$ cat config.mk
export PLATFORM = asap7
export DESIGN_NAME = axi_interconnect_nx1_flat
export DESIGN_NICKNAME = d
export VERILOG_FILES = /design/src/rtl/axi_interconnect_nx1_if.sv /design/src/rtl/axi_interconnect_nx1.sv /design/src/flat_wrapper.sv
export SDC_FILE = /design/constraint.sdc
export NUM_CORES = 1
export LEC_CHECK = 0
export BUFFER_PORTS_ARGS = -buffer_cell BUFx2_ASAP7_75t_R
export CORE_AREA = 1 1 17.1 17.3
export CORNER = BC
export DETAILED_ROUTE_END_ITERATION = 10
export DIE_AREA = 0 0 18.1 18.3
export GPL_TIMING_DRIVEN = 0
export PLACE_DENSITY_LB_ADDON = 0.25
export REMOVE_ABC_BUFFERS = 1
export SLEW_MARGIN = 20
export SYNTH_ARGS = -nofsm -noshare
export SYNTH_HDL_FRONTEND = slang
export SYNTH_SLANG_ARGS = --single-unit
$ cat constraint.sdc
# times in ps, capacitances in fF
create_clock -name clk -period 469 [get_ports clk]
set_input_delay 93.8 -clock clk [delete_from_list [all_inputs] [get_ports clk]]
set_output_delay 93.8 -clock clk [all_outputs]
set_load 5 [all_outputs]
$ cat src/rtl/axi_interconnect_nx1_if.sv
`default_nettype none
// ============================================================================
// Module  : axi_interconnect_nx1_if
// Purpose : AXI4 bundle of N flattened lanes (lane i at slice i); N=1 for the slave port.
// Rev     : 1.0  initial release
// ============================================================================
interface axi_interconnect_nx1_if #(
  parameter int N      = 1,
  parameter int ADDR_W = 32,
  parameter int DATA_W = 32
);
  logic [N*ADDR_W-1:0]   awaddr;
  logic [N*8-1:0]        awlen;
  logic [N*3-1:0]        awsize;
  logic [N*2-1:0]        awburst;
  logic [N-1:0]          awvalid;
  logic [N-1:0]          awready;
  logic [N*DATA_W-1:0]   wdata;
  logic [N*DATA_W/8-1:0] wstrb;
  logic [N-1:0]          wlast;
  logic [N-1:0]          wvalid;
  logic [N-1:0]          wready;
  logic [N*2-1:0]        bresp;
  logic [N-1:0]          bvalid;
  logic [N-1:0]          bready;
  logic [N*ADDR_W-1:0]   araddr;
  logic [N*8-1:0]        arlen;
  logic [N*3-1:0]        arsize;
  logic [N*2-1:0]        arburst;
  logic [N-1:0]          arvalid;
  logic [N-1:0]          arready;
  logic [N*DATA_W-1:0]   rdata;
  logic [N*2-1:0]        rresp;
  logic [N-1:0]          rlast;
  logic [N-1:0]          rvalid;
  logic [N-1:0]          rready;

  modport master (
    output awaddr, awlen, awsize, awburst, awvalid, input awready,
    output wdata, wstrb, wlast, wvalid, input wready,
    input  bresp, bvalid, output bready,
    output araddr, arlen, arsize, arburst, arvalid, input arready,
    input  rdata, rresp, rlast, rvalid, output rready
  );

  modport slave (
    input  awaddr, awlen, awsize, awburst, awvalid, output awready,
    input  wdata, wstrb, wlast, wvalid, output wready,
    output bresp, bvalid, input bready,
    input  araddr, arlen, arsize, arburst, arvalid, output arready,
    output rdata, rresp, rlast, rvalid, input rready
  );
endinterface
`default_nettype wire

$ cat src/rtl/axi_interconnect_nx1.sv
`default_nettype none
// ============================================================================
// Module  : axi_interconnect_nx1
// Purpose : NUM_M-master to single-slave AXI4 interconnect, round-robin per path.
// Rev     : 1.0  initial release
// ============================================================================
module axi_interconnect_nx1 #(
  parameter int NUM_M  = 2,
  parameter int ADDR_W = 32,
  parameter int DATA_W = 32
) (
  input  wire                    clk,
  input  wire                    rst,
  axi_interconnect_nx1_if.slave  s_bus,
  axi_interconnect_nx1_if.master m_bus,
  output logic                   wlast_err
);
  localparam int c_gw = $clog2(NUM_M);
  localparam int c_sw = DATA_W / 8;
  localparam logic [c_gw-1:0] c_last_idx = c_gw'(NUM_M - 1);

  typedef enum logic [1:0] {W_IDLE = 2'd0, W_ADDR = 2'd1, W_DATA = 2'd2, W_RESP = 2'd3} w_state_t;
  typedef enum logic [1:0] {R_IDLE = 2'd0, R_ADDR = 2'd1, R_DATA = 2'd2} r_state_t;

  w_state_t        r_wstate, w_wstate_nxt;
  r_state_t        r_rstate, w_rstate_nxt;
  logic [c_gw-1:0] r_wgrant, r_wptr, r_rgrant, r_rptr, w_wpick, w_rpick;
  logic [7:0]      r_beat_cnt;
  logic            w_aw_hs, w_w_hs, w_b_hs, w_ar_hs, w_r_hs;

  // First requester at or after the pointer, wrapping.
  function automatic logic [c_gw-1:0] rr_pick(input logic [NUM_M-1:0] req,
                                               input logic [c_gw-1:0] ptr);
    logic [c_gw-1:0] pick;
    logic            found;
    int              idx;
    pick  = '0;
    found = 1'b0;
    for (int i = 0; i < NUM_M; i++) begin
      idx = (int'(ptr) + i) % NUM_M;
      if (!found && req[idx]) begin
        pick  = c_gw'(idx);
        found = 1'b1;
      end
    end
    return pick;
  endfunction

  assign w_wpick = rr_pick(s_bus.awvalid, r_wptr);
  assign w_rpick = rr_pick(s_bus.arvalid, r_rptr);

  assign w_aw_hs = m_bus.awvalid[0] & m_bus.awready[0];
  assign w_w_hs  = m_bus.wvalid[0]  & m_bus.wready[0];
  assign w_b_hs  = m_bus.bvalid[0]  & m_bus.bready[0];
  assign w_ar_hs = m_bus.arvalid[0] & m_bus.arready[0];
  assign w_r_hs  = m_bus.rvalid[0]  & m_bus.rready[0];

  // Response payloads are broadcast; only the valids are steered.
  assign s_bus.bresp = {NUM_M{m_bus.bresp}};
  assign s_bus.rdata = {NUM_M{m_bus.rdata}};
  assign s_bus.rresp = {NUM_M{m_bus.rresp}};
  assign s_bus.rlast = {NUM_M{m_bus.rlast}};

  always_comb begin
    w_wstate_nxt = r_wstate;
    case (r_wstate)
      W_IDLE:  if (|s_bus.awvalid)            w_wstate_nxt = W_ADDR;
      W_ADDR:  if (w_aw_hs)                   w_wstate_nxt = W_DATA;
      W_DATA:  if (w_w_hs && m_bus.wlast[0])  w_wstate_nxt = W_RESP;
      W_RESP:  if (w_b_hs)                    w_wstate_nxt = W_IDLE;
      default:                                w_wstate_nxt = W_IDLE;
    endcase
  end

  always_comb begin
    m_bus.awaddr  = s_bus.awaddr[r_wgrant*ADDR_W +: ADDR_W];
    m_bus.awlen   = s_bus.awlen[r_wgrant*8 +: 8];
    m_bus.awsize  = s_bus.awsize[r_wgrant*3 +: 3];
    m_bus.awburst = s_bus.awburst[r_wgrant*2 +: 2];
    m_bus.wdata   = s_bus.wdata[r_wgrant*DATA_W +: DATA_W];
    m_bus.wstrb   = s_bus.wstrb[r_wgrant*c_sw +: c_sw];
    m_bus.wlast   = s_bus.wlast[r_wgrant];
    m_bus.awvalid = 1'b0;
    m_bus.wvalid  = 1'b0;
    m_bus.bready  = 1'b0;
    s_bus.awready = '0;
    s_bus.wready  = '0;
    s_bus.bvalid  = '0;
    case (r_wstate)
      W_ADDR: begin
        m_bus.awvalid           = s_bus.awvalid[r_wgrant];
        s_bus.awready[r_wgrant] = m_bus.awready[0];
      end
      W_DATA: begin
        m_bus.wvalid            = s_bus.wvalid[r_wgrant];
        s_bus.wready[r_wgrant]  = m_bus.wready[0];
      end
      W_RESP: begin
        s_bus.bvalid[r_wgrant]  = m_bus.bvalid[0];
        m_bus.bready            = s_bus.bready[r_wgrant];
      end
      default: ;
    endcase
  end

  always_ff @(posedge clk or negedge rst) begin
    if (!rst) begin
      r_wstate   <= W_IDLE;
      r_wgrant   <= '0;
      r_wptr     <= '0;
      r_beat_cnt <= 8'd0;
      wlast_err  <= 1'b0;
    end else begin
      r_wstate <= w_wstate_nxt;
      if (r_wstate == W_IDLE && |s_bus.awvalid) r_wgrant <= w_wpick;
      if (w_aw_hs) r_beat_cnt <= m_bus.awlen;
      // A mismatch is only recorded; the burst still ends on the master's wlast.
      if (w_w_hs) begin
        if (m_bus.wlast[0] != (r_beat_cnt == 8'd0)) wlast_err <= 1'b1;
        if (r_beat_cnt != 8'd0) r_beat_cnt <= r_beat_cnt - 8'd1;
      end
      if (w_b_hs) r_wptr <= (r_wgrant == c_last_idx) ? '0 : r_wgrant + 1'b1;
    end
  end

  always_comb begin
    w_rstate_nxt = r_rstate;
    case (r_rstate)
      R_IDLE:  if (|s_bus.arvalid)            w_rstate_nxt = R_ADDR;
      R_ADDR:  if (w_ar_hs)                   w_rstate_nxt = R_DATA;
      R_DATA:  if (w_r_hs && m_bus.rlast[0])  w_rstate_nxt = R_IDLE;
      default:                                w_rstate_nxt = R_IDLE;
    endcase
  end

  always_comb begin
    m_bus.araddr  = s_bus.araddr[r_rgrant*ADDR_W +: ADDR_W];
    m_bus.arlen   = s_bus.arlen[r_rgrant*8 +: 8];
    m_bus.arsize  = s_bus.arsize[r_rgrant*3 +: 3];
    m_bus.arburst = s_bus.arburst[r_rgrant*2 +: 2];
    m_bus.arvalid = 1'b0;
    m_bus.rready  = 1'b0;
    s_bus.arready = '0;
    s_bus.rvalid  = '0;
    case (r_rstate)
      R_ADDR: begin
        m_bus.arvalid           = s_bus.arvalid[r_rgrant];
        s_bus.arready[r_rgrant] = m_bus.arready[0];
      end
      R_DATA: begin
        s_bus.rvalid[r_rgrant]  = m_bus.rvalid[0];
        m_bus.rready            = s_bus.rready[r_rgrant];
      end
      default: ;
    endcase
  end

  always_ff @(posedge clk or negedge rst) begin
    if (!rst) begin
      r_rstate <= R_IDLE;
      r_rgrant <= '0;
      r_rptr   <= '0;
    end else begin
      r_rstate <= w_rstate_nxt;
      if (r_rstate == R_IDLE && |s_bus.arvalid) r_rgrant <= w_rpick;
      if (w_r_hs && m_bus.rlast[0]) r_rptr <= (r_rgrant == c_last_idx) ? '0 : r_rgrant + 1'b1;
    end
  end
endmodule
`default_nettype wire

$ cat src/flat_wrapper.sv
// flat-port wrapper written by rule: the top's interface ports become plain ports
module axi_interconnect_nx1_flat 
#(
  parameter int NUM_M  = 2,
  parameter int ADDR_W = 32,
  parameter int DATA_W = 32
)
  (clk, rst, wlast_err, s_bus_awaddr, s_bus_awlen, s_bus_awsize, s_bus_awburst, s_bus_awvalid, s_bus_awready, s_bus_wdata, s_bus_wstrb, s_bus_wlast, s_bus_wvalid, s_bus_wready, s_bus_bresp, s_bus_bvalid, s_bus_bready, s_bus_araddr, s_bus_arlen, s_bus_arsize, s_bus_arburst, s_bus_arvalid, s_bus_arready, s_bus_rdata, s_bus_rresp, s_bus_rlast, s_bus_rvalid, s_bus_rready, m_bus_awaddr, m_bus_awlen, m_bus_awsize, m_bus_awburst, m_bus_awvalid, m_bus_awready, m_bus_wdata, m_bus_wstrb, m_bus_wlast, m_bus_wvalid, m_bus_wready, m_bus_bresp, m_bus_bvalid, m_bus_bready, m_bus_araddr, m_bus_arlen, m_bus_arsize, m_bus_arburst, m_bus_arvalid, m_bus_arready, m_bus_rdata, m_bus_rresp, m_bus_rlast, m_bus_rvalid, m_bus_rready);
  axi_interconnect_nx1_if #(.N(2), .ADDR_W(ADDR_W), .DATA_W(DATA_W)) s_bus_i ();
  axi_interconnect_nx1_if #(.N(1), .ADDR_W(ADDR_W), .DATA_W(DATA_W)) m_bus_i ();
  input  wire clk;
  input  wire rst;
  output logic wlast_err;
  input wire logic [$bits(s_bus_i.awaddr)-1:0] s_bus_awaddr;
  input wire logic [$bits(s_bus_i.awlen)-1:0] s_bus_awlen;
  input wire logic [$bits(s_bus_i.awsize)-1:0] s_bus_awsize;
  input wire logic [$bits(s_bus_i.awburst)-1:0] s_bus_awburst;
  input wire logic [$bits(s_bus_i.awvalid)-1:0] s_bus_awvalid;
  output wire logic [$bits(s_bus_i.awready)-1:0] s_bus_awready;
  input wire logic [$bits(s_bus_i.wdata)-1:0] s_bus_wdata;
  input wire logic [$bits(s_bus_i.wstrb)-1:0] s_bus_wstrb;
  input wire logic [$bits(s_bus_i.wlast)-1:0] s_bus_wlast;
  input wire logic [$bits(s_bus_i.wvalid)-1:0] s_bus_wvalid;
  output wire logic [$bits(s_bus_i.wready)-1:0] s_bus_wready;
  output wire logic [$bits(s_bus_i.bresp)-1:0] s_bus_bresp;
  output wire logic [$bits(s_bus_i.bvalid)-1:0] s_bus_bvalid;
  input wire logic [$bits(s_bus_i.bready)-1:0] s_bus_bready;
  input wire logic [$bits(s_bus_i.araddr)-1:0] s_bus_araddr;
  input wire logic [$bits(s_bus_i.arlen)-1:0] s_bus_arlen;
  input wire logic [$bits(s_bus_i.arsize)-1:0] s_bus_arsize;
  input wire logic [$bits(s_bus_i.arburst)-1:0] s_bus_arburst;
  input wire logic [$bits(s_bus_i.arvalid)-1:0] s_bus_arvalid;
  output wire logic [$bits(s_bus_i.arready)-1:0] s_bus_arready;
  output wire logic [$bits(s_bus_i.rdata)-1:0] s_bus_rdata;
  output wire logic [$bits(s_bus_i.rresp)-1:0] s_bus_rresp;
  output wire logic [$bits(s_bus_i.rlast)-1:0] s_bus_rlast;
  output wire logic [$bits(s_bus_i.rvalid)-1:0] s_bus_rvalid;
  input wire logic [$bits(s_bus_i.rready)-1:0] s_bus_rready;
  output wire logic [$bits(m_bus_i.awaddr)-1:0] m_bus_awaddr;
  output wire logic [$bits(m_bus_i.awlen)-1:0] m_bus_awlen;
  output wire logic [$bits(m_bus_i.awsize)-1:0] m_bus_awsize;
  output wire logic [$bits(m_bus_i.awburst)-1:0] m_bus_awburst;
  output wire logic [$bits(m_bus_i.awvalid)-1:0] m_bus_awvalid;
  input wire logic [$bits(m_bus_i.awready)-1:0] m_bus_awready;
  output wire logic [$bits(m_bus_i.wdata)-1:0] m_bus_wdata;
  output wire logic [$bits(m_bus_i.wstrb)-1:0] m_bus_wstrb;
  output wire logic [$bits(m_bus_i.wlast)-1:0] m_bus_wlast;
  output wire logic [$bits(m_bus_i.wvalid)-1:0] m_bus_wvalid;
  input wire logic [$bits(m_bus_i.wready)-1:0] m_bus_wready;
  input wire logic [$bits(m_bus_i.bresp)-1:0] m_bus_bresp;
  input wire logic [$bits(m_bus_i.bvalid)-1:0] m_bus_bvalid;
  output wire logic [$bits(m_bus_i.bready)-1:0] m_bus_bready;
  output wire logic [$bits(m_bus_i.araddr)-1:0] m_bus_araddr;
  output wire logic [$bits(m_bus_i.arlen)-1:0] m_bus_arlen;
  output wire logic [$bits(m_bus_i.arsize)-1:0] m_bus_arsize;
  output wire logic [$bits(m_bus_i.arburst)-1:0] m_bus_arburst;
  output wire logic [$bits(m_bus_i.arvalid)-1:0] m_bus_arvalid;
  input wire logic [$bits(m_bus_i.arready)-1:0] m_bus_arready;
  input wire logic [$bits(m_bus_i.rdata)-1:0] m_bus_rdata;
  input wire logic [$bits(m_bus_i.rresp)-1:0] m_bus_rresp;
  input wire logic [$bits(m_bus_i.rlast)-1:0] m_bus_rlast;
  input wire logic [$bits(m_bus_i.rvalid)-1:0] m_bus_rvalid;
  output wire logic [$bits(m_bus_i.rready)-1:0] m_bus_rready;
  assign s_bus_i.awaddr = s_bus_awaddr;
  assign s_bus_i.awlen = s_bus_awlen;
  assign s_bus_i.awsize = s_bus_awsize;
  assign s_bus_i.awburst = s_bus_awburst;
  assign s_bus_i.awvalid = s_bus_awvalid;
  assign s_bus_awready = s_bus_i.awready;
  assign s_bus_i.wdata = s_bus_wdata;
  assign s_bus_i.wstrb = s_bus_wstrb;
  assign s_bus_i.wlast = s_bus_wlast;
  assign s_bus_i.wvalid = s_bus_wvalid;
  assign s_bus_wready = s_bus_i.wready;
  assign s_bus_bresp = s_bus_i.bresp;
  assign s_bus_bvalid = s_bus_i.bvalid;
  assign s_bus_i.bready = s_bus_bready;
  assign s_bus_i.araddr = s_bus_araddr;
  assign s_bus_i.arlen = s_bus_arlen;
  assign s_bus_i.arsize = s_bus_arsize;
  assign s_bus_i.arburst = s_bus_arburst;
  assign s_bus_i.arvalid = s_bus_arvalid;
  assign s_bus_arready = s_bus_i.arready;
  assign s_bus_rdata = s_bus_i.rdata;
  assign s_bus_rresp = s_bus_i.rresp;
  assign s_bus_rlast = s_bus_i.rlast;
  assign s_bus_rvalid = s_bus_i.rvalid;
  assign s_bus_i.rready = s_bus_rready;
  assign m_bus_awaddr = m_bus_i.awaddr;
  assign m_bus_awlen = m_bus_i.awlen;
  assign m_bus_awsize = m_bus_i.awsize;
  assign m_bus_awburst = m_bus_i.awburst;
  assign m_bus_awvalid = m_bus_i.awvalid;
  assign m_bus_i.awready = m_bus_awready;
  assign m_bus_wdata = m_bus_i.wdata;
  assign m_bus_wstrb = m_bus_i.wstrb;
  assign m_bus_wlast = m_bus_i.wlast;
  assign m_bus_wvalid = m_bus_i.wvalid;
  assign m_bus_i.wready = m_bus_wready;
  assign m_bus_i.bresp = m_bus_bresp;
  assign m_bus_i.bvalid = m_bus_bvalid;
  assign m_bus_bready = m_bus_i.bready;
  assign m_bus_araddr = m_bus_i.araddr;
  assign m_bus_arlen = m_bus_i.arlen;
  assign m_bus_arsize = m_bus_i.arsize;
  assign m_bus_arburst = m_bus_i.arburst;
  assign m_bus_arvalid = m_bus_i.arvalid;
  assign m_bus_i.arready = m_bus_arready;
  assign m_bus_i.rdata = m_bus_rdata;
  assign m_bus_i.rresp = m_bus_rresp;
  assign m_bus_i.rlast = m_bus_rlast;
  assign m_bus_i.rvalid = m_bus_rvalid;
  assign m_bus_rready = m_bus_i.rready;
  axi_interconnect_nx1 #(.NUM_M(NUM_M), .ADDR_W(ADDR_W), .DATA_W(DATA_W)) u_core (.clk(clk), .rst(rst), .s_bus(s_bus_i), .m_bus(m_bus_i), .wlast_err(wlast_err));
endmodule
* Word-level counts from Yosys, hierarchy flattened
Index checks and enable logic that the tools add are counted.
Storage, ports and cells: register bits 17, input bits 308, bits in latches 0, memories kept 0, bits in writable memories 0, word-level logic and storage cells 133, bits in read-only memories 0, output and inout port bits 217
Cells by class: $add $sub $neg 5, div/mod/pow operators 0, eq/ne operators 13, reductions and logical operators 19, bitwise gates (word level) 12, muxes and demuxes 56, shift operators 10, multiply operators 2, $lt $le $gt $ge 8
Operators with widths (number):
- variable part select 64 x 7 -> 32 bit | 3
- 2-to-1 mux 1 bit | 37
- variable part select 16 x 5 -> 8 bit | 2
- 2-to-1 mux 2 bit | 12
- 2-to-1 mux 8 bit | 3
- != test 2 x 1 -> 1 bit (second input constant) | 6
- variable part select 6 x 4 -> 3 bit | 2
- bitwise AND 2 bit | 5
- logical AND 1 bit | 8
- zero test 8 bit | 1
- < comparator 1 x 2 -> 1 bit (second input constant) | 4
- case mux 2 bit (4 select lines) | 1
- nonzero test 8 bit | 1
- variable part select 4 x 3 -> 2 bit | 2
- variable part select 8 x 4 -> 4 bit | 1
- subtractor 8 x 1 -> 8 bit (second input constant) | 1
- == test 2 bit (second input constant) | 3
- < comparator 2 x 3 -> 1 bit (second input constant) | 2
- multiplier 1 x 2 -> 3 bit (second input constant) | 2
- case mux 2 bit (3 select lines) | 1
- bitwise AND 1 bit | 5
- adder 1 bit (second input constant) | 4
- == test 2 x 1 -> 1 bit (second input constant) | 2
- zero test 2 bit | 2
- other kinds (10) | 15

* Depth between registers and ports, before layout
Gate-level depths: netlist of the first run.
word-level depth 7, gate-level depth with buffers 7, depth with buffers taken out 5

* Worst setup path after synthesis of the first run
No wires, ideal clock.
path type reg2out, from register u_core.r_wgrant, to output port m_bus_awaddr[0], data arrival time 163.1 ps, stages on the path, launching flop included 7, setup slack 212.1 ps, path buffers 4, data required time 375.2 ps, path through DFFASRHQNx1 BUFx6f BUFx3 BUFx2 BUFx2 AND2x2 AO21x1
On the way: longest elaborated chain between the ends 1
Ends and longest elaborated chain:
- start: declaration | line axi_interconnect_nx1.sv:27 | logic [c_gw-1:0] r_wgrant, r_wptr, r_rgrant, r_rptr, w_wpick, w_rpick;
- start signal: assignment | line axi_interconnect_nx1.sv:115 | if (r_wstate == W_IDLE && |s_bus.awvalid) r_wgrant <= w_wpick;
- variable part select 64 x 7 -> 32 bit | line axi_interconnect_nx1.sv:76 | m_bus.awaddr = s_bus.awaddr[r_wgrant*ADDR_W +: ADDR_W];
- end: declaration | line flat_wrapper.sv:39 | output wire logic [$bits(m_bus_i.awaddr)-1:0] m_bus_awaddr;
Every way passes these cells.

* Worst setup path in the final report of the first run
from register u_core.r_wgrant, to output port m_bus_wvalid
On the way: longest elaborated chain between the ends 3
Ends and longest elaborated chain:
- 2-to-1 mux 1 bit (not written as such) (2 in series) | line axi_interconnect_nx1.sv:95 | m_bus.wvalid = s_bus.wvalid[r_wgrant];
- 2-to-1 mux 1 bit | line axi_interconnect_nx1.sv:89 | case (r_wstate)
- end: declaration | line flat_wrapper.sv:48 | output wire logic [$bits(m_bus_i.wvalid)-1:0] m_bus_wvalid;
Every way passes these cells. The select of a mux whose other input is x is not followed.

==> results.py, run 1 <==
metrics = {
    "yosys": {
        "post_synth_fa_ha_maj_area_fraction_pct": 0,
        "synth.ff_latch_count": 17,
        "ys_warn_count": 1,
        "syn_area_per_cell_um2": 0.0966,
        "synth.distinct_cells": 29,
        "share_of_synthesized_registers_carrying_an_async_set_or_reset_pct": 100,
        "ys_top_cells_by_area": "AND2x2_ASAP7_75t_R 26%, AO21x1_ASAP7_75t_R 26%, BUFx2_ASAP7_75t_R 15%, DFFASRHQNx1_ASAP7_75t_R 14%, AND3x1_ASAP7_75t_R 2.8%",
        "synth_comb_area_leader": "simple AND/OR/NAND/NOR gates",
        "yosys.cell_count.top_type": "AND2x2_ASAP7_75t_R",
        "synth_compound_area_share_pct": 32.4,
        "synth_xor_area_share_pct": 0.337,
        "synth_common_cells": "140 x AND2x2_ASAP7_75t_R, 139 x AO21x1_ASAP7_75t_R, 101 x BUFx2_ASAP7_75t_R, 18 x INVx1_ASAP7_75t_R, 17 x DFFASRHQNx1_ASAP7_75t_R",
        "synth_flop_cell": "DFFASRHQNx1_ASAP7_75t_R",
        "syn-cell-area_um2": 47.6,
        "synth_top_area_share_pct": 25.7,
        "synthDominantAreaCellType": "AND2x2_ASAP7_75t_R",
        "synthCells": 493,
        "yosys.area_share.simple_pct": 34.9,
        "seq_area_frac_synth_pct": 13.5,
    },
    "place": {
        "dp.cells": 944,
        "place.detailed.hpwl_um": 2200,
        "numPortBuffers": 416,
        "routability_congestion_estimate": 0.595,
    },
    "floorplan": {
        "design.core.area_um2": 260,
        "row_count": 60,
        "die-area_um2": 331,
        "start_util_pct": 18.3,
        "die_height_um": 18.3,
        "ioPinCount": 525,
        "floorplan.die.width_um": 18.1,
    },
    "cells_and_area": {
        "n_fill_cell": 1317,
        "num-nets-final": 1139,
        "insertedDiodeCount": 0,
        "final-instance-count-excl-fill": 950,
        "drive_gt1_share_pct": 70.7,
        "area_growth_pct": 59.4,
    },
    "worst_setup_path": {
        "cp_max_delay_cell": "DFFASRHQNx1_ASAP7_75t_R",
        "crit_path_cell_trace": "BUFx6f, INVx4, AO21x2, AND3x1, BUFx2",
        "worstPathMaxFanout": 90,
        "r2r.worst_path.cells": 6,
        "worstSetupEndpointType": "output port",
        "cp-start-kind": "flip-flop",
        "worst_path_largest_cell_delay_ps": 78,
        "cp_data_arrival_time_ps": 328,
        "critical_path_required_ps": 375,
        "worst-setup-path-type": "reg -> out",
    },
    "detailed_routing": {
        "num_vias": 5769,
        "antenna_violation_net_count_after_detailed_routing": 0,
        "drt_drc_violations_left": 0,
        "detailedRoute.firstPassIterationCount": 3,
        "wl_per_cell_um": 2.64,
        "totalWireLength_um": 2510,
        "routedLengthm2_um": 713,
        "routed-wl-m3_um": 826,
        "initialDrtViolationCount": 137,
        "m4WireLength_um": 634,
        "vias_per_cell": 6.07,
    },
    "timing": {
        "final.setup_skew_ps": 2.00,
        "period_needed_ps": 422,
        "max_clock_freq_mhz": 2370,
        "worst_slew_pin_slew_ps": 226,
        "finalHoldWorstSlack_ps": 39.9,
        "number_of_hold_violations_in_the_final_report": 0,
        "rsz_0062_raised_after_global_routing": "false",
        "setup_viol_count_final": 0,
        "report.final.slew_viol_count": 0,
        "fin_crit_sh_pct": 90.0,
        "relSlewSlack_pct": 29.4,
    },
    "global_route": {
        "vias_in_the_first_global_route": 5866,
        "grt_use_total_pct": 8.49,
        "maximum_number_of_pins_on_one_net_before_global_route_repair": 91,
        "grt_first_pass_wirelength_um": 3440,
        "grt_overflow": 0,
    },
    "cts": {
        "path_clk_slew_ps": 17,
        "cts.repair.resized": 0,
        "cts_buffer_depth": 2,
        "cts.repair_timing.setup_buffer_count": 0,
        "cts_max_level": 1,
        "worstSkewPairLatency_ps": 39,
        "clk_root_buffer_cell": "BUFx4_ASAP7_75t_R",
        "count_of_clock_tree_sinks": 17,
        "numCtsBuffers": 3,
        "cts_hold_buf": 0,
        "cts_tree": "built",
    },
    "outcome": {
        "outcome": "finished clean",
    },
    "pwr": {
        "share_comb_of_total_power_pct": 86.9,
        "vdd_ir_drop_max_v": 0.00472,
        "total_switching_power_mw": 0.742,
        "static-leakage-power_nw": 47.0,
        "pwr-share-clk_pct": 3.5,
        "design_power_total_mw": 1.41,
        "power_report.internal_total_mw": 0.666,
        "seqPwrFrac_pct": 9.7,
        "sw_frac_of_total_pct": 52.7,
        "pwr_density_cell_nw_per_um2": 18600,
    },
    "min_path": {
        "hold_depth": 1,
        "worstHoldPathType": "reg -> reg",
    },
    "flow_run": {
        "max-cap-violations": 0,
    },
}
==> routing by layer <==
layer | part of all wire, % | global-route usage [%] | up-vias
M7 | 0 | 0 | -
M4 | 25 | 9.74 | 213
M2 | 28 | 14.4 | 2628
M5 | 7.9 | 3.69 | 78
M1 | - | - | 2238
M6 | 5.3 | 4.63 | 8
M3 | 33 | 12.6 | 604
==> state kept, by name (all words and copies together) (netlist names) <==
register and flops:
u_core.r_wptr 1, u_core.wlast_err 1, u_core.r_wstate 2, u_core.r_rgrant 1, u_core.r_wgrant 1, u_core.r_beat_cnt 8
u_core.r_rptr 1, u_core.r_rstate 2
==> area by class of cell <==
class	instances	area [um^2]	area share (%)
Inverter	19	0.889	1.17
Multi-Input combinational cell	350	32.2	42.4
Tap cell	120	3.50	4.61
Clock buffer	4	0.539	0.711
Timing Repair Buffer	423	31.6	41.6
Sequential cell	17	6.44	8.49
Tie cell	17	0.744	0.980
==> per-stage QoR <==
stage / instance area [um^2] / setup slack (ps) / util (%) / setup TNS, ps
floorplan: 40.3 / 18.2 / - / 0
global placement: 74.1 / -90.2 / 28.5 / -6064
detailed placement: 74.9 / 52.1 / 28.8 / 0
CTS: 75.4 / 7.18 / 29.0 / 0
global route: 75.9 / 42.5 / 29.2 / 0
finish: 75.9 / 46.9 / 29.2 / 0
==> power groups by stage <==
stage	registers (mW)	logic, mW	clock network (mW)
after floorplan	0.173	0.848	0
after global placement	0.194	1.21	0
after detailed placement	0.157	1.21	0
after CTS	0.156	1.21	0.0499
after global routing	0.139	1.27	0.0512
final	0.136	1.22	0.0488
==> kinds of logic (layout without fill, tap and decap cells) <==
family          count (synthesis)  in the layout
simple gates                  183            183
other cells                     1             17
compound gates                166            166
flops                          17             17
xor+xnor                        1              1
buf+inv                       125            446
==> final timing paths <==
check	start	end	slack (ps)
worst max-delay path	u_core.r_wgrant	m_bus_wvalid	47
worst min-delay path	u_core.r_rptr	u_core.r_rptr	40
worst max register to register	u_core.r_wgrant	u_core.r_beat_cnt[5]	136
worst min register to register	u_core.r_rptr	u_core.r_rptr	40
max in group asynchronous	rst	u_core.r_beat_cnt[7]	395
min in group asynchronous	rst	u_core.r_beat_cnt[2]	59
==> placed cells by master, fill, tap and decap left out, drive strengths merged <==
master / synthesis / final
INV: 19 / 19
AND2: 142 / 142
NOR2: 2 / 2
AO222: 2 / 2
NAND3: 2 / 2
AO32: 4 / 4
OAI21: 7 / 7
DFFASRHQN: 17 / 17
OR2: 1 / 1
AND3: 18 / 18
XNOR2: 1 / 1
BUF: 106 / 427
AO21: 141 / 141
TIEHI: 1 / 17
OA21: 3 / 3
AO221: 1 / 1
AO22: 1 / 1
NAND2: 3 / 3
AOI21: 4 / 4
OR3: 7 / 7
AND4: 8 / 8
OA211: 3 / 3
==> critical path: cells and delay by family, from the launching register on <==
family          cells  cell delay [ps]
buf+inv             3               67
compound gates      1               57
flops               1               78
simple gates        1               18
Power figures use the tool's default switching activity.
==> run 2, diff against run 1 <==
- clock period: 469 -> 345 ps (I/O delays scaled with it)
==> run 2 against run 1 <==
  * Final cell count rose by 0.42%
  * Non-clock buffer count rose by 4
  * Critical endpoint is now m_bus_bready
  * Clock power grew 36%
  * Core utilization rose by 0.084 points
  * Critical path depth unchanged
  * Sequential power up 26%
  * Flip-flop and latch count stayed put
  * Combinational power increased by 38%
  * Clock skew grew 0.10 ps
  * Global-route usage is 0.10 points higher
  * Worst hold slack worse by 3.9 ps
==> results.py, run 2 (synthesis results as in run 1) <==
metrics = {
    "outcome": {
        "outcome": "finished clean",
    },
    "detailed_routing": {
        "initialDrtViolationCount": 126,
        "detailedRoute.firstPassIterationCount": 6,
        "vias_per_cell": 6.15,
        "m4WireLength_um": 633,
        "num_vias": 5864,
        "wl_per_cell_um": 2.66,
        "routedLengthm2_um": 712,
        "totalWireLength_um": 2540,
        "drt_drc_violations_left": 0,
        "routed-wl-m3_um": 864,
        "antenna_violation_net_count_after_detailed_routing": 0,
    },
    "worst_setup_path": {
        "setup.reg_to_reg.worst_slack_ps": 93,
        "r2r.worst_path.cells": 7,
        "cp_max_delay_cell": "DFFASRHQNx1_ASAP7_75t_R",
        "crit_path_cell_trace": "BUFx6f, INVx4, AO21x1, AND2x2, BUFx2",
        "worstPathMaxFanout": 90,
        "cp_data_arrival_time_ps": 260,
        "regToRegEndpoint": "u_core.r_beat_cnt[4]",
        "worst-setup-path-type": "reg -> out",
        "worst_path_largest_cell_delay_ps": 46,
        "regToRegStartpoint": "u_core.r_wgrant",
        "critical_path_required_ps": 276,
        "cp-start-kind": "flip-flop",
        "worstSetupEndpointType": "output port",
    },
    "cells_and_area": {
        "n_fill_cell": 1321,
        "commonest_cells_after_routing_fill_and_taps_aside": "416 x BUFx2_ASAP7_75t_R, 140 x AND2x2_ASAP7_75t_R, 139 x AO21x1_ASAP7_75t_R",
        "area_of_the_multi_input_gates_um2": 32.2,
        "insertedDiodeCount": 0,
        "regArea_um2": 6.44,
        "max_flop_register": "u_core.r_beat_cnt",
        "finish.instance_area_um2": 76.1,
        "num-nets-final": 1143,
        "largest_register_ffs": 8,
        "largestRegisters": "u_core.r_beat_cnt: 8 flops, u_core.r_rstate: 2 flops, u_core.r_wstate: 2 flops",
        "area_growth_pct": 59.8,
        "finalCoreUtilization_pct": 29.3,
        "drive_gt1_share_pct": 70.9,
        "layout.cells.most_common": "BUFx2_ASAP7_75t_R",
    },
    "timing": {
        "number_of_hold_violations_in_the_final_report": 0,
        "max_clock_freq_mhz": 3040,
        "final_worst_path_setup_slack_ps": 16.0,
        "report.final.slew_viol_count": 0,
        "final.setup_skew_ps": 2.10,
        "rsz_0062_raised_after_global_routing": "false",
        "setup_viol_count_final": 0,
        "period_needed_ps": 329,
        "worst_slew_pin_slew_ps": 197,
        "relSlewSlack_pct": 38.5,
        "fin_crit_sh_pct": 95.4,
    },
    "cts": {
        "numCtsBuffers": 3,
        "worstSkewPairLatency_ps": 39,
        "cts_max_level": 1,
        "path_clk_slew_ps": 17,
        "cts_tree": "built",
        "clk_root_buffer_cell": "BUFx4_ASAP7_75t_R",
        "cts_buffer_depth": 2,
        "cts_hold_buf": 0,
        "count_of_clock_tree_sinks": 17,
    },
    "floorplan": {
        "design.core.area_um2": 260,
        "start_util_pct": 18.3,
        "ioPinCount": 525,
        "die_height_um": 18.3,
        "floorplan.die.width_um": 18.1,
        "row_count": 60,
        "die-area_um2": 331,
    },
    "global_route": {
        "maximum_number_of_pins_on_one_net_before_global_route_repair": 91,
        "grt_overflow": 0,
        "grt_first_pass_wirelength_um": 3480,
        "vias_in_the_first_global_route": 5898,
        "grt_use_total_pct": 8.59,
    },
    "min_path": {
        "worstHoldPathType": "in -> async",
    },
    "pwr": {
        "vdd_ir_drop_max_v": 0.00645,
        "static-leakage-power_nw": 47.1,
        "pwr_density_cell_nw_per_um2": 25200,
        "design_power_total_mw": 1.92,
    },
    "flow_run": {
        "max-cap-violations": 0,
    },
    "place": {
        "numPortBuffers": 416,
        "routability_congestion_estimate": 0.595,
        "placed_cell_area_um2": 74.9,
        "post-place-ws_ps": -47.1,
        "place.detailed.hpwl_um": 2200,
    },
}
## run 2: cell types whose count changed in the layout (fill, tap and decap cells not counted)
cell	previous run	this run
BUFx3_ASAP7_75t_R	0	4
BUFx6f_ASAP7_75t_R	4	6
BUFx10_ASAP7_75t_R	2	1
BUFx12_ASAP7_75t_R	2	1
INVx2_ASAP7_75t_R	1	0
INVx3_ASAP7_75t_R	0	1
## run 2: cell type report
type,instances,share of cell area [%]
Inverter,19,1.19
Tie cell,17,0.977
Tap cell,120,4.60
Multi-Input combinational cell,350,42.3
Sequential cell,17,8.47
Clock buffer,4,0.709
Timing Repair Buffer,427,41.7
## run 2: routing by layer
| layer | part of all wire (%) | global-route usage, % | up-vias |
|---|---|---|---|
| M4 | 25 | 9.74 | 222 |
| M1 | - | - | 2246 |
| M7 | 0 | 0 | - |
| M3 | 34 | 13.0 | 619 |
| M5 | 7.7 | 3.69 | 79 |
| M2 | 28 | 14.5 | 2690 |
| M6 | 5.3 | 4.63 | 8 |
## run 2: per-stage QoR
step / instances / setup TNS (ps) / hold WS [ps]
after detailed placement: 944 / -1631 / 40.4
final: 954 / 0 / 36.0
after CTS: 951 / 0 / 36.4
after global placement: 939 / -21403 / 39.8
after global routing: 954 / 0 / 36.6
after floorplan: 403 / -6606 / 37.3
## run 2: power breakdown
group	switching, mW	internal, mW	total [mW]	leakage (nW)
registers	0.0486	0.124	0.172	2.00
clock network	0.0263	0.0403	0.0666	0.457
logic	0.940	0.740	1.68	44.7
total	1.02	0.904	1.92	47.1
## run 2: how the worst max path moves through the flow
stage                               start             to  slack, ps  depth (start not counted)
after floorplan           u_core.r_wgrant   m_bus_wvalid        -81                          3
after global routing      u_core.r_wgrant   m_bus_bready         10                          5
after global placement    u_core.r_wgrant   m_bus_bready       -189                          4
after CTS                 u_core.r_rgrant  m_bus_arvalid         19                          4
final                     u_core.r_wgrant   m_bus_bready         16                          5
after detailed placement  u_core.r_rgrant  m_bus_arvalid        -47                          4
## run 2: critical path: cells and delay by family, from the launching register on
family                 cells  cell delay [ps]
buffers and inverters      3               63
and+or+nand+nor            1               16
DFF                        1               46
AOI/OAI and AO/OA          1               38
## run 2: what timing repair did
item                                    CTS  global route
pin swaps                                 0             3
setup buffers                             3             3
gates resized for setup                   1             0
endpoints found under the setup margin   54             4
cloned                                    0             0
==> run 3, diff against run 2 <==
- CORE_AREA: 1 1 17.1 17.3 -> 1 1 16.8 17
- CTS_BUF_LIST: unset -> BUFx2_ASAP7_75t_R
- DIE_AREA: 0 0 18.1 18.3 -> 0 0 17.8 18
- REMOVE_ABC_BUFFERS: 1 -> unset
==> run 3 against run 2 <==
  * Critical path depth is 2 higher
  * Worst setup slack better by 30 ps
  * Global-route usage is 0.38 points higher
  * Largest power group unchanged
  * Flip-flop and latch count stayed put
  * Sequential power is 6% lower
  * Power is 3.3% higher
  * Maximum frequency is 9.9% higher
  * Combinational power is 6% higher
  * First-iteration DRC count is 24% higher
  * Die area is 3.3% lower
  * Core utilization is 6.2 points higher
  * Register-to-register slack better by 59 ps
==> results.py, run 3 (synthesis results as in run 1) <==
metrics = {
    "timing": {
        "final_worst_path_setup_slack_ps": 45.7,
        "number_of_hold_violations_in_the_final_report": 0,
        "setup_viol_count_final": 0,
        "finalHoldWorstSlack_ps": 38.4,
        "period_needed_ps": 299,
        "max_clock_freq_mhz": 3340,
        "worst_slew_pin_slew_ps": 63.1,
        "final.setup.tns_ps": 0,
        "rsz_0062_raised_after_global_routing": "false",
        "final.setup_skew_ps": 2.86,
        "fin_crit_sh_pct": 86.8,
        "relSlewSlack_pct": 80.3,
        "report.final.slew_viol_count": 0,
    },
    "worst_setup_path": {
        "critical_path_sink": "s_bus_awready[1]",
        "cp-start-kind": "flip-flop",
        "setup.reg_to_reg.worst_slack_ps": 152,
        "cp_data_arrival_time_ps": 230,
        "worstSetupEndpointType": "output port",
        "worst-setup-path-type": "reg -> out",
        "critical_path_required_ps": 276,
        "worstPathMaxFanout": 10,
        "r2r.worst_path.cells": 7,
        "regToRegStartpoint": "u_core.r_wgrant",
        "regToRegEndpoint": "u_core.r_beat_cnt[5]",
        "critical_path.startpoint": "u_core.r_wgrant",
    },
    "outcome": {
        "outcome": "finished clean",
    },
    "floorplan": {
        "ioPinCount": 525,
        "start_util_pct": 19.3,
        "floorplan.die.width_um": 17.8,
        "die-area_um2": 320,
        "die_height_um": 18,
        "design.core.area_um2": 247,
        "row_count": 58,
    },
    "detailed_routing": {
        "totalWireLength_um": 2550,
        "antenna_violation_net_count_after_detailed_routing": 0,
        "detailedRoute.firstPassIterationCount": 4,
        "wl_per_cell_um": 2.28,
        "drt_drc_violations_left": 0,
        "num_vias": 6522,
        "vias_per_cell": 5.84,
        "initialDrtViolationCount": 156,
    },
    "cells_and_area": {
        "max_flop_register": "u_core.r_beat_cnt",
        "largestRegisters": "u_core.r_beat_cnt: 8 flops, u_core.r_rstate: 2 flops, u_core.r_wstate: 2 flops",
        "finish.instance_area_um2": 87.5,
        "regArea_um2": 6.44,
        "commonest_cells_after_routing_fill_and_taps_aside": "592 x BUFx2_ASAP7_75t_R, 140 x AND2x2_ASAP7_75t_R, 139 x AO21x1_ASAP7_75t_R",
        "final-instance-count-excl-fill": 1117,
        "area_of_the_multi_input_gates_um2": 32.2,
        "largest_register_ffs": 8,
        "n_fill_cell": 1322,
        "drive_gt1_share_pct": 75.6,
        "finalCoreUtilization_pct": 35.5,
        "area_growth_pct": 83.9,
        "layout.cells.most_common": "BUFx2_ASAP7_75t_R",
        "num-nets-final": 1310,
        "insertedDiodeCount": 0,
    },
    "place": {
        "routability_congestion_estimate": 0.643,
        "dp.cells": 1113,
        "place.detailed.hpwl_um": 2340,
        "numPortBuffers": 488,
        "placed_cell_area_um2": 87.3,
        "post-place-ws_ps": 82.1,
    },
    "cts": {
        "numCtsBuffers": 3,
        "cts.repair_timing.setup_buffer_count": 0,
        "cts_hold_buf": 0,
        "worstSkewPairLatency_ps": 34,
        "cts.repair.resized": 0,
        "path_clk_slew_ps": 24,
        "cts_tree": "built",
        "count_of_clock_tree_sinks": 17,
        "cts_buffer_depth": 2,
        "clk_root_buffer_cell": "BUFx2_ASAP7_75t_R",
        "cts_max_level": 1,
    },
    "global_route": {
        "maximum_number_of_pins_on_one_net_before_global_route_repair": 18,
        "grt_overflow": 0,
        "grt_first_pass_wirelength_um": 3620,
        "grt_use_total_pct": 8.98,
        "vias_in_the_first_global_route": 6555,
    },
    "pwr": {
        "pwr_density_cell_nw_per_um2": 22700,
        "share_comb_of_total_power_pct": 89.9,
        "design_power_total_mw": 1.98,
        "vdd_ir_drop_max_v": 0.00568,
        "seqPwrFrac_pct": 8.2,
        "power_report.internal_total_mw": 0.920,
        "static-leakage-power_nw": 53.7,
        "total_switching_power_mw": 1.06,
        "pwr-share-clk_pct": 1.9,
        "sw_frac_of_total_pct": 53.6,
    },
    "flow_run": {
        "max-cap-violations": 0,
    },
    "min_path": {
        "worstHoldPathType": "in -> async",
    },
}
==> run 3: cell types whose count changed in the layout (fill, tap and decap cells not counted), sizes merged <==
| cell | change |
|---|---|
| BUF | +166 |
| INV | +1 |
==> run 3: worst min-delay path by stage <==
stage	slack [ps]	depth (start not counted)	endpoint
after floorplan	37	1	u_core.r_rptr
after global placement	40	1	u_core.r_rptr
after detailed placement	41	1	u_core.r_rptr
after CTS	40	1	u_core.r_wptr
after global routing	39	1	u_core.r_beat_cnt[1]
final	38	1	u_core.r_beat_cnt[3]
==> run 3: area by class of cell <==
type	instances	share of cell area, %
Clock buffer	3	0.250
Tap cell	116	3.86
Buffer	106	9.18
Tie cell	17	0.849
Timing Repair Buffer	488	40.6
Sequential cell	17	7.36
Multi-Input combinational cell	350	36.8
Inverter	19	0.999
Clock inverter	1	0.0666
==> run 3: layer usage <==
metal	vias up	routed length, um	track usage (%)	part of all wire (%)
M3	708	974	15.5	38
M5	0	299	6.01	12
M7	-	0	0	0
M4	249	552	8.19	22
M1	2580	-	-	-
M2	2985	719	15.3	28
M6	0	0	0	0
==> run 3: critical path, stage by stage, from the launching register on <==
cell                     delay, ps
DFFASRHQNx1_ASAP7_75t_R         45
BUFx6f_ASAP7_75t_R              19
INVx4_ASAP7_75t_R               11
BUFx2_ASAP7_75t_R               25
BUFx2_ASAP7_75t_R               26
BUFx2_ASAP7_75t_R               27
AND2x2_ASAP7_75t_R              17
BUFx2_ASAP7_75t_R               19
==> run 3: power by group through the flow <==
stage          Clock, mW  Combinational [mW]  Sequential (mW)
2_1_floorplan          0                1.30            0.159
3_3_place_gp           0                1.80            0.165
3_5_place_dp           0                1.80            0.164
4_1_cts           0.0393                1.80            0.162
5_1_grt           0.0411                1.85            0.165
6_report          0.0384                1.78            0.162
